--- src/rtl/delay_meter_multi.sv ---
// Multi-channel delay meter. It launches one edge into N_CH external delay paths
// and timestamps the synchronised return of each path, with a timeout.
module delay_meter_multi #(
    parameter int              CNT_W   = 32,
    parameter int              N_CH    = 4,
    parameter int              SETTLE  = 16,
    parameter int              MAX_CYC = 1000,
    parameter logic [N_CH-1:0] RET_INV = {N_CH{1'b0}}
) (
    input  logic                  clk,
    input  logic                  rst,
    input  logic                  start,
    input  logic                  cnt_en,
    input  logic [N_CH-1:0]       path_return,
    output logic                  path_launch,
    output logic                  busy,
    output logic                  done,
    output logic                  timeout,
    output logic [N_CH-1:0]       arrived,
    output logic [N_CH*CNT_W-1:0] stamp,
    output logic [CNT_W-1:0]      free_cnt
);

    localparam int SET_W = (SETTLE > 1) ? $clog2(SETTLE) : 1;

    typedef enum logic [2:0] {
        S_IDLE,
        S_ARM,
        S_LAUNCH,
        S_MEASURE,
        S_DONE
    } state_t;

    state_t             r_state;
    state_t             w_nextState;
    logic [SET_W-1:0]   r_settleCnt;
    logic [CNT_W-1:0]   r_measCnt;
    logic [CNT_W-1:0]   r_freeCnt;
    logic [N_CH-1:0]    r_sync1;
    logic [N_CH-1:0]    r_sync2;
    logic               r_launch;
    logic               r_timeout;
    logic [N_CH-1:0]    r_arrived;
    logic [CNT_W-1:0]   r_stamp [N_CH];

    logic [N_CH-1:0]    w_retS;
    logic [N_CH-1:0]    w_hit;
    logic               w_allArr;
    logic               w_measEnd;
    logic               w_settleEnd;

    // In MEASURE the launch register already holds the new level, so it is the target.
    assign w_retS      = r_sync2 ^ RET_INV;
    assign w_hit       = ~r_arrived & ~(w_retS ^ {N_CH{r_launch}});
    assign w_allArr    = &(r_arrived | w_hit);
    assign w_measEnd   = (r_measCnt == CNT_W'(MAX_CYC - 1));
    assign w_settleEnd = (r_settleCnt == SET_W'(SETTLE - 1));

    always_ff @(posedge clk) begin
        if (rst) begin
            r_state <= S_IDLE;
        end else begin
            r_state <= w_nextState;
        end
    end

    always_comb begin
        w_nextState = r_state;
        case (r_state)
            S_IDLE:    if (start) w_nextState = S_ARM;
            S_ARM:     if (w_settleEnd) w_nextState = S_LAUNCH;
            S_LAUNCH:  w_nextState = S_MEASURE;
            S_MEASURE: if (w_allArr || w_measEnd) w_nextState = S_DONE;
            S_DONE:    w_nextState = S_IDLE;
            default:   w_nextState = S_IDLE;
        endcase
    end

    always_ff @(posedge clk) begin
        if (rst) begin
            r_sync1 <= '0;
            r_sync2 <= '0;
        end else begin
            r_sync1 <= path_return;
            r_sync2 <= r_sync1;
        end
    end

    always_ff @(posedge clk) begin
        if (rst) begin
            r_freeCnt <= '0;
        end else if (cnt_en) begin
            r_freeCnt <= r_freeCnt + 1'b1;
        end
    end

    // A final arrival on the timeout cycle wins: timeout is only flagged if something is still missing.
    always_ff @(posedge clk) begin
        if (rst) begin
            r_settleCnt <= '0;
            r_measCnt   <= '0;
            r_launch    <= 1'b0;
            r_timeout   <= 1'b0;
            r_arrived   <= '0;
            for (int i = 0; i < N_CH; i++) r_stamp[i] <= '0;
        end else begin
            case (r_state)
                S_IDLE: begin
                    if (start) begin
                        r_arrived   <= '0;
                        r_timeout   <= 1'b0;
                        r_settleCnt <= '0;
                        for (int i = 0; i < N_CH; i++) r_stamp[i] <= '0;
                    end
                end
                S_ARM: begin
                    r_settleCnt <= r_settleCnt + 1'b1;
                end
                S_LAUNCH: begin
                    r_launch  <= ~r_launch;
                    r_measCnt <= '0;
                end
                S_MEASURE: begin
                    r_measCnt <= r_measCnt + 1'b1;
                    for (int i = 0; i < N_CH; i++) begin
                        if (w_hit[i]) begin
                            r_arrived[i] <= 1'b1;
                            r_stamp[i]   <= r_measCnt;
                        end else if (!r_arrived[i] && w_measEnd) begin
                            r_stamp[i]   <= '1;
                        end
                    end
                    if (!w_allArr && w_measEnd) r_timeout <= 1'b1;
                end
                default: begin
                end
            endcase
        end
    end

    for (genvar g = 0; g < N_CH; g++) begin : g_stamp
        assign stamp[g*CNT_W +: CNT_W] = r_stamp[g];
    end

    assign path_launch = r_launch;
    assign busy        = (r_state != S_IDLE);
    assign done        = (r_state == S_DONE);
    assign timeout     = r_timeout;
    assign arrived     = r_arrived;
    assign free_cnt    = r_freeCnt;

endmodule

--- config.mk ---
export PLATFORM = ihp-sg13g2
export DESIGN_NAME = delay_meter_multi
export DESIGN_NICKNAME = d
export VERILOG_FILES = /design/src/rtl/delay_meter_multi.sv
export SDC_FILE = /design/constraint.sdc
export NUM_CORES = 1
export LEC_CHECK = 0
export BUFFER_PORTS_ARGS = -buffer_cell sg13g2_buf_1
export CAP_MARGIN = 20
export CORE_MARGIN = 25
export CORE_UTILIZATION = 35
export DETAILED_ROUTE_END_ITERATION = 6
export PLACE_DENSITY_LB_ADDON = 0.3
export SYNTH_ARGS = -nofsm -noshare
export SYNTH_HDL_FRONTEND = slang
export SYNTH_SLANG_ARGS = --single-unit
--- constraint.sdc ---
create_clock -name clk -period 1.3 [get_ports clk]
set_input_delay 0.195 -clock clk [delete_from_list [all_inputs] [get_ports clk]]
set_output_delay 0.195 -clock clk [all_outputs]
set_load 0.005 [all_outputs]
==> run summary, run 1 <==
Vias per cell -> 5.49
Synth warn -> 1
Register Area -> 10500 um2
Initial Utilization -> 0.358
Main synth FF type -> dfrbpq_1
Finished Cell Area -> 24200 um2
#FFs+latches synth -> 213
Ant. Diodes -> 0
Slowest-stage cell, CP -> and4_2
Relative slew slack -> 0.886
Die height -> 278 um
CTS clk-pin slew, worst paths -> 0.03 ns
WHS Path Cells -> 2
Unique masters post-synth -> 33
Max Buffers Root-to-Sink -> 3
Synth area leader -> dfrbpq_1
Seq/Total Area, Yosys -> 0.574
CP peak stage delay -> 0.22 ns
Final Skew -> 0.0131 ns
Min-Delay Path Class -> in -> reg
Area contributors post-synth -> dfrbpq_1, a22oi_1, nand2_1
Final period util -> 1.03
Crit path arrival time -> 1.51 ns
Drt wl/cell -> 28.4 um
Largest net degree at the start of global routing -> 9
Worst-Skew Late Latency -> 0.31 ns
Final hold vios -> 0
Final non-filler cell total -> 1536
Die area -> 77300 um2
Post-synth top area share -> 0.574
Critical Path RT -> 1.47 ns
Share of cells above drive strength 1 -> 0.156
Worst-Margin Slew -> 0.285 ns
Crit Path Category -> reg -> reg
Cell family with most CP delay -> simple AND/OR/NAND/NOR gates
CTS buffer count -> 32
Grt ovf -> 0
Vias in the first global route -> 8635
Max-Cap Viols -> 0
Failing checks -> setup timing
Post-DP Area -> 21800 um2
Final #Nets -> 1544
CP Cell Sequence -> buf_1 > nand4_1 > nor4_2 > buf_8 > buf_1 > and4_2 > a21oi_1 > a21oi_2
Area of the multi-input gates -> 6730 um2
Die W -> 278 um
Shortest period the worst path allows -> 1.34 ns
Fmax -> 745 MHz
P_leak -> 1810 nW
1st-iter DRT viols -> 438
Cells after Synth -> 995
Top-count cell post-synth -> dfrbpq_1
Hold buffer count at cts -> 0
Port bufs -> 175
CTS sink cnt -> 213
Core area -> 50700 um2
Top Ports -> 176
Overall Power -> 14.9 mW
Half-perimeter wire length after placement -> 33800 um
TritonCTS clock tree -> built
Initial antenna violation count -> 0
Final worst slack -> -0.0419 ns
Cell depth of the worst setup path -> 8
CP endpoint kind -> flip-flop
DRC errors left -> 0
Most common library cells after synthesis -> dfrbpq_1, nand2_1, a22oi_1
CP max FO -> 7
Post-Syn Area -> 18200 um2
Routed WL -> 43600 um
Max Slew Vio Count -> 0
Fillers -> 2948
Drt first pass iters -> 5
Status -> finished with violations
Routed vias -> 8437
Critical path startpoint category -> flip-flop
Cells on worst reg2reg path -> 8
Mapped Avg Cell Area -> 18.3 um2
Std-Cell Rows -> 59
Placed Cells incl. Taps -> 1485
Final setup viols -> 8
Maximum VDD drop -> 27.4 mV
Global-route wire length before repair -> 63600 um
Routability Congestion -> 0.543
Antenna-violating nets left -> 0
RSZ-0062 raised after global routing -> true
Cell Pwr Density -> 616 nW/um2
Worst path most repeated cell -> buf_1
Tapcell Cnt -> 0
CTS root buffer -> buf_8
CP Buf/Inv Count -> 3
Max-fanout violation count -> 0
Area Growth Syn to Fin -> 33.2%
H-tree depth -> 2
GRT Total Usage -> 0.0717
==> placed cells by master (no fill, tap or decap), drive strengths merged <==
cell and instances:
a21o 6, a21oi 33, a221oi 1, a22oi 119, and2 28, and3 3, and4 8, buf 443
dfrbpq 213, inv 28, mux2 24, nand2 155, nand2b 7, nand3 39, nand3b 5, nand4 22
nor2 59, nor2b 18, nor3 13, nor4 22, o21ai 19, or2 5, or3 7, or4 2
tiehi 213, xnor2 19, xor2 25
==> logic make-up after synthesis <==
| kind of cell | after synthesis | share of synthesized area |
|---|---|---|
| AOI/OAI and AO/OA | 178 | 0.102 |
| xor gates and xnor gates | 44 | 0.0351 |
| buffers and inverters | 142 | 0.0757 |
| DFF | 213 | 0.574 |
| muxes | 24 | 0.0239 |
| other | 1 | 0.000399 |
| and+or+nand+nor | 393 | 0.189 |
==> where the power goes <==
group | internal [mW] | switching [mW]
clock | 3.45 | 1.90
combinational | 0.223 | 0.394
sequential | 8.93 | 0.0189
==> flip-flops by register name, indices dropped and copies added (netlist names) <==
signal / count
timeout: 1
free_cnt: 32
r_sync1: 4
r_stamp: 128
r_settleCnt: 4
r_state: 3
arrived: 4
r_measCnt: 32
r_sync2: 4
path_launch: 1
==> area by class of cell <==
type | count | area share
Clock buffer | 34 | 0.0583
Inverter | 28 | 0.00629
Multi-Input combinational cell | 639 | 0.278
Sequential cell | 213 | 0.432
Tie cell | 213 | 0.0638
Timing Repair Buffer | 409 | 0.162
==> stage by stage <==
stage / TNS [ns] / setup slack, ns / hold slack [ns] / utilization
2_1_floorplan: 0 / 0.0117 / 0.246 / -
3_3_place_gp: -2.16 / -0.0521 / 0.254 / 0.429
3_5_place_dp: -4.65 / -0.0826 / 0.254 / 0.429
4_1_cts: 0 / 0.000105 / 0.0286 / 0.459
5_1_grt: -5.32 / -0.0968 / 0.0261 / 0.477
6_report: -0.142 / -0.0419 / 0.0515 / 0.477
==> path summary, 6_finish.rpt <==
kind | startpoint | slack [ns] | to
setup / recovery | r_measCnt[16]$_SDFFE_PP0P_ | -0.04 | r_measCnt[31]$_SDFFE_PP0P_
hold / removal | path_return[3] | 0.05 | r_sync1[3]$_SDFF_PP0_
setup reg to reg | r_measCnt[16]$_SDFFE_PP0P_ | -0.04 | r_measCnt[31]$_SDFFE_PP0P_
hold reg to reg | r_sync1[1]$_SDFF_PP0_ | 0.26 | r_sync2[1]$_SDFF_PP0_
==> metal layers <==
layer   wire [um]  part of all wire  GRT usage
Metal3      20100              0.46      0.121
Metal2      22400              0.51      0.170
Metal5          0                 0          0
Metal4       1140             0.026   0.000835
==> what timing repair did <==
action,in CTS,in global routing
gates cloned,0,0
endpoints found under the setup margin,105,164
gates resized for setup,12,144
pin swaps,9,31
setup buffers,3,15
No activity file was read; power rests on OpenSTA's default activity.
==> run 2: changes to the inputs <==
==> constraint.sdc (replaced) <==
create_clock -name clk -period 1.59 [get_ports clk]
set_input_delay 0.2385 -clock clk [delete_from_list [all_inputs] [get_ports clk]]
set_output_delay 0.2385 -clock clk [all_outputs]
set_load 0.005 [all_outputs]
==> run summary, run 2 (same netlist as run 1, synthesis figures left out) <==
Status -> finished, final reports clean
End-of-flow core utilization -> 0.443 (-0.0341)
Final setup viols -> 0 (-8)
Grt ovf -> 0 (unchanged)
Worst R2R End -> r_measCnt[29]$_SDFFE_PP0P_
Min-Delay Path Class -> in -> reg
CTS clk-pin slew, worst paths -> 0.03 ns (about the same)
Max-Cap Viols -> 0 (unchanged)
Crit path arrival time -> 1.68 ns (+0.17 ns)
Global-route wire length before repair -> 62600 um (-1.5%)
Fmax -> 667 MHz (-11%)
Ant. Diodes -> 0 (unchanged)
Slowest-stage cell, CP -> nor4_2
Max reg flops -> 128 (unchanged)
Maximum VDD drop -> 14.3 mV (-48%)
Post-DP Area -> 21000 um2 (-3.7%)
Max Slew Vio Count -> 0 (unchanged)
Antenna-violating nets left -> 0 (unchanged)
Final period util -> 0.943 (-0.0892)
Worst-Skew Late Latency -> 0.31 ns (about the same)
Tapcell Cnt -> 0 (unchanged)
Die height -> 278 um (unchanged)
WHS Endpoint -> r_sync1[0]$_SDFF_PP0_
Initial antenna violation count -> 0 (unchanged)
Die W -> 278 um (unchanged)
CTS buffer count -> 32 (unchanged)
Cell family with most CP delay -> simple AND/OR/NAND/NOR gates
1st-iter DRT viols -> 409 (-6.6%)
Crit Path Category -> reg -> reg
Drt wl/cell -> 29.2 um (+2.9%)
Port bufs -> 175 (unchanged)
Std-Cell Rows -> 59 (unchanged)
CP peak stage delay -> 0.28 ns (+0.06 ns)
CTS root buffer -> buf_8
Final #Nets -> 1467 (-5.0%)
P_leak -> 1870 nW (+3.4%)
Initial Utilization -> 0.358 (unchanged)
WHS -> 0.0804 ns (+0.0289 ns)
Relative slew slack -> 0.865 (-0.0215)
TritonCTS clock tree -> built
CP Buf/Inv Count -> 1 (-2)
Cell depth of the worst setup path -> 6 (-2)
Share of cells above drive strength 1 -> 0.0528 (-0.103)
Hold Startpoint -> path_return[0]
Routability Congestion -> 0.536 (-1.2%)
DRC errors left -> 0 (unchanged)
CP endpoint kind -> flip-flop
Final Skew -> 0.00697 ns (-0.00615 ns)
Vias per cell -> 5.61 (+2.2%)
Routed WL -> 42700 um (-2.2%)
Area Growth Syn to Fin -> 23.7%
WHS Path Cells -> 2 (unchanged)
Largest net degree at the start of global routing -> 9 (unchanged)
Most frequent cells in the layout -> buf_1, dfrbpq_1, tiehi
Worst reg-to-reg setup slack -> 0.09 ns (+0.13 ns)
Core area -> 50700 um2 (unchanged)
Fillers -> 3069 (+4.1%)
Critical Path RT -> 1.77 ns (+0.30 ns)
CP Cell Sequence -> nand4_1 > nor4_2 > buf_1 > and4_1 > a21oi_1 > nand2b_1
Die area -> 77300 um2 (unchanged)
Critical path startpoint category -> flip-flop
Finished Cell Area -> 22500 um2 (-7.1%)
Max-fanout violation count -> 0 (unchanged)
Cell Pwr Density -> 539 nW/um2 (-12%)
CTS sink cnt -> 213 (unchanged)
Half-perimeter wire length after placement -> 33200 um (-1.7%)
CP max FO -> 6 (-1)
Worst-Margin Slew -> 0.339 ns (+0.0538 ns)
Top Ports -> 176 (unchanged)
Overall Power -> 12.1 mW (-19%)
Vias in the first global route -> 8324 (-3.6%)
Reg-to-reg startpoint -> r_measCnt[16]$_SDFFE_PP0P_
Routed vias -> 8187 (-3.0%)
Drt first pass iters -> 4 (-1)
H-tree depth -> 2 (unchanged)
Final hold vios -> 0 (unchanged)
Max Buffers Root-to-Sink -> 3 (unchanged)
GRT Total Usage -> 0.0709 (-0.000777)
Register with the most flip-flops -> r_stamp
Shortest period the worst path allows -> 1.50 ns (+0.158 ns)
Commonest non-fill, non-tap cell in the layout -> buf_1
Hold buffer count at cts -> 0 (unchanged)
Cells on worst reg2reg path -> 6 (-2)
-- run 2: timing repair --
item                                   4_1_cts  5_1_grt
endpoints found under the hold margin        0        0
setup buffers                                0        6
setup endpoints to repair                    0      106
gates resized for setup                      0       12
-- run 2: area by class of cell --
| class | instances | area, um2 | area share |
|---|---|---|---|
| Timing Repair Buffer | 332 | 2540 | 0.113 |
| Multi-Input combinational cell | 639 | 6410 | 0.285 |
| Tie cell | 213 | 1550 | 0.0687 |
| Inverter | 28 | 152 | 0.00678 |
| Clock buffer | 34 | 1410 | 0.0628 |
| Sequential cell | 213 | 10400 | 0.464 |
-- run 2: per-layer routing --
layer / vias up / wire, um / GRT usage
Metal1: 4303 / - / -
Metal4: 4 / 886 / 0.000111
Metal5: - / 30 / 0
Metal2: 3725 / 21700 / 0.169
Metal3: 155 / 20000 / 0.119
-- run 2: metrics by stage --
stage	instances	TNS, ns	setup WS (ns)
2_1_floorplan	1207	0	0.302
3_3_place_gp	1419	0	0.0563
3_5_place_dp	1419	0	0.0326
4_1_cts	1453	0	0.0212
5_1_grt	1459	-0.00966	-0.00596
6_report	1459	0	0.0905
-- run 2: where the power goes --
group / switching [mW] / internal [mW] / total, mW
clock: 1.57 / 2.82 / 4.39
combinational: 0.305 / 0.122 / 0.427
sequential: 0.0192 / 7.30 / 7.32
-- run 2: how the worst max path moves through the flow --
stage                                              end                  startpoint
after floorplan           r_stamp[1][19]$_SDFFCE_PN0P_   r_measCnt[2]$_SDFFE_PP0P_
after global placement     r_stamp[2][28]$_SDFFE_PP1P_                         rst
after detailed placement   r_stamp[2][28]$_SDFFE_PP1P_    path_launch$_SDFFE_PP0P_
after CTS                  r_stamp[2][28]$_SDFFE_PP1P_    path_launch$_SDFFE_PP0P_
after global routing       r_stamp[3][5]$_SDFFCE_PN0P_     r_state[1]$_SDFFE_PP0P_
final                       r_measCnt[29]$_SDFFE_PP0P_  r_measCnt[16]$_SDFFE_PP0P_
==> run 3: changes to the inputs <==
--- a/config.mk
+++ b/config.mk
@@ -10,6 +10,7 @@
 export CORE_MARGIN = 25
 export CORE_UTILIZATION = 35
 export DETAILED_ROUTE_END_ITERATION = 6
+export MAX_ROUTING_LAYER = Metal4
 export PLACE_DENSITY_LB_ADDON = 0.3
 export SYNTH_ARGS = -nofsm -noshare
 export SYNTH_HDL_FRONTEND = slang
==> run summary, run 3 (same netlist as run 1, synthesis figures left out) <==
P_leak -> 1870 nW (unchanged)
Hold buffer count at cts -> 0 (unchanged)
WHS Path Cells -> 2 (unchanged)
Area Growth Syn to Fin -> 23.7% (unchanged)
Port bufs -> 175 (unchanged)
Vias per cell -> 5.59 (-0.37%)
H-tree depth -> 2 (unchanged)
Critical path startpoint category -> flip-flop
Most frequent cells in the layout -> buf_1, dfrbpq_1, tiehi
TritonCTS clock tree -> built
DRC errors left -> 0 (unchanged)
Setup TNS Final -> 0 ns (unchanged)
Ant. Diodes -> 0 (unchanged)
Metal2 Use GR -> 0.169 (about the same)
Worst-Skew Late Latency -> 0.31 ns (about the same)
Drt wl/cell -> 29.2 um (-0.23%)
Min-Delay Path Class -> in -> reg
Std-Cell Rows -> 59 (unchanged)
Final #Nets -> 1467 (unchanged)
Commonest non-fill, non-tap cell in the layout -> buf_1
Critical Path RT -> 1.77 ns (about the same)
CP max FO -> 8 (+2)
CTS root buffer -> buf_8
Half-perimeter wire length after placement -> 33200 um (unchanged)
CP endpoint kind -> flip-flop
Shortest period the worst path allows -> 1.49 ns (-0.00927 ns)
Metal3 Use GR -> 0.119 (about the same)
Drt first pass iters -> 4 (unchanged)
Register with the most flip-flops -> r_stamp
Grt ovf -> 0 (unchanged)
Global route hottest layer -> Metal2
Tapcell Cnt -> 0 (unchanged)
Switching power -> 1.89 mW (-0.13%)
Die area -> 77300 um2 (unchanged)
Die W -> 278 um (unchanged)
Int Power -> 10.2 mW (about the same)
Worst-Margin Slew -> 0.331 ns (-0.00732 ns)
Max-Cap Viols -> 0 (unchanged)
Initial antenna violation count -> 0 (unchanged)
Routed vias -> 8157 (-0.37%)
CTS buffer count -> 32 (unchanged)
Switching Fraction -> 0.156 (-0.000167)
Share of cells above drive strength 1 -> 0.0528 (unchanged)
Overall Power -> 12.1 mW (about the same)
CTS clk-pin slew, worst paths -> 0.03 ns (about the same)
CTS sink cnt -> 213 (unchanged)
Antenna-violating nets left -> 0 (unchanged)
Routed WL -> 42600 um (-0.23%)
GRT Total Usage -> 0.0980 (+0.0271)
Final hold vios -> 0 (unchanged)
Max Buffers Root-to-Sink -> 3 (unchanged)
Cell Pwr Density -> 539 nW/um2 (about the same)
Sequential share of power -> 0.603 (about the same)
Largest net degree at the start of global routing -> 9 (unchanged)
Global-route wire length before repair -> 62800 um (+0.24%)
Status -> finished, final reports clean
Logic pwr share -> 0.035 (about the same)
Top Ports -> 176 (unchanged)
Max reg flops -> 128 (unchanged)
Relative slew slack -> 0.868 (+0.00292)
Max Slew Vio Count -> 0 (unchanged)
Crit Path Category -> reg -> reg
Max-fanout violation count -> 0 (unchanged)
Metal4 Resource Use GR -> 0.000111 (unchanged)
Final period util -> 0.937 (-0.00583)
Clk pwr share -> 0.362 (about the same)
Final Skew -> 0.00812 ns (+0.00115 ns)
Crit path arrival time -> 1.67 ns (about the same)
Vias in the first global route -> 8357 (+0.40%)
Fmax -> 671 MHz (+0.62%)
Routability Congestion -> 0.666 (+24%)
Die height -> 278 um (unchanged)
Cells on worst reg2reg path -> 8 (+2)
1st-iter DRT viols -> 417 (+2.0%)
Final setup viols -> 0 (unchanged)
Core area -> 50700 um2 (unchanged)
Maximum VDD drop -> 14.4 mV (+0.66%)
Initial Utilization -> 0.358 (unchanged)
run 3: worst max-delay path, stage by stage, from the launching register on:
cell and delay, ns:
dfrbpq_1 0.21, nor4_2 0.17, buf_2 0.13, nand3_1 0.13, nor4_2 0.22, nand4_1 0.17, buf_4 0.14, buf_1 0.15
nand2_1 0.06
run 3: routing by layer:
layer | routed length, um | vias to the layer above
Metal3 | 19900 | 140
Metal4 | 1010 | 0
Metal1 | - | 4302
Metal5 | 0 | -
Metal2 | 21600 | 3715
run 3: final timing paths:
check                                     end  slack (ns)                        from
hold reg to reg         r_sync2[0]$_SDFF_PP0_        0.26       r_sync1[0]$_SDFF_PP0_
setup reg to reg  r_stamp[1][1]$_SDFFCE_PN0P_         0.1  r_measCnt[15]$_SDFFE_PP0P_
hold / removal          r_sync1[0]$_SDFF_PP0_        0.08              path_return[0]
setup / recovery  r_stamp[1][1]$_SDFFCE_PN0P_         0.1  r_measCnt[15]$_SDFFE_PP0P_
run 3: area by class of cell:
type	instances	area (um2)
Multi-Input combinational cell	639	6410
Tie cell	213	1550
Timing Repair Buffer	332	2540
Inverter	28	152
Clock buffer	34	1410
Sequential cell	213	10400
Fill cell	3069	28300
run 3: power groups by stage:
| stage | registers, mW | logic [mW] | clock network, mW |
|---|---|---|---|
| finish | 7.32 | 0.427 | 4.38 |
| global route | 7.31 | 0.480 | 4.66 |
| CTS | 7.31 | 0.417 | 4.46 |
| detailed placement | 7.38 | 0.415 | 0 |
| global placement | 7.38 | 0.411 | 0 |
| floorplan | 7.37 | 0.301 | 0 |
run 3: repair_timing:
action / 4_1_cts / 5_1_grt
endpoints found under the setup margin: 0 / 106
setup buffers: 0 / 6
resized for setup: 0 / 12
run 3: through the flow:
stage	area [um2]	util	hold WS [ns]	setup slack (ns)	std cells
after detailed placement	21000	0.414	0.251	0.0326	1419
final	22500	0.443	0.0811	0.0998	1459
after floorplan	19700	-	0.246	0.302	1207
after CTS	22400	0.441	0.0563	0.0212	1453
after global routing	22500	0.443	0.0486	-0.00590	1459
after global placement	21000	0.414	0.254	0.0563	1419
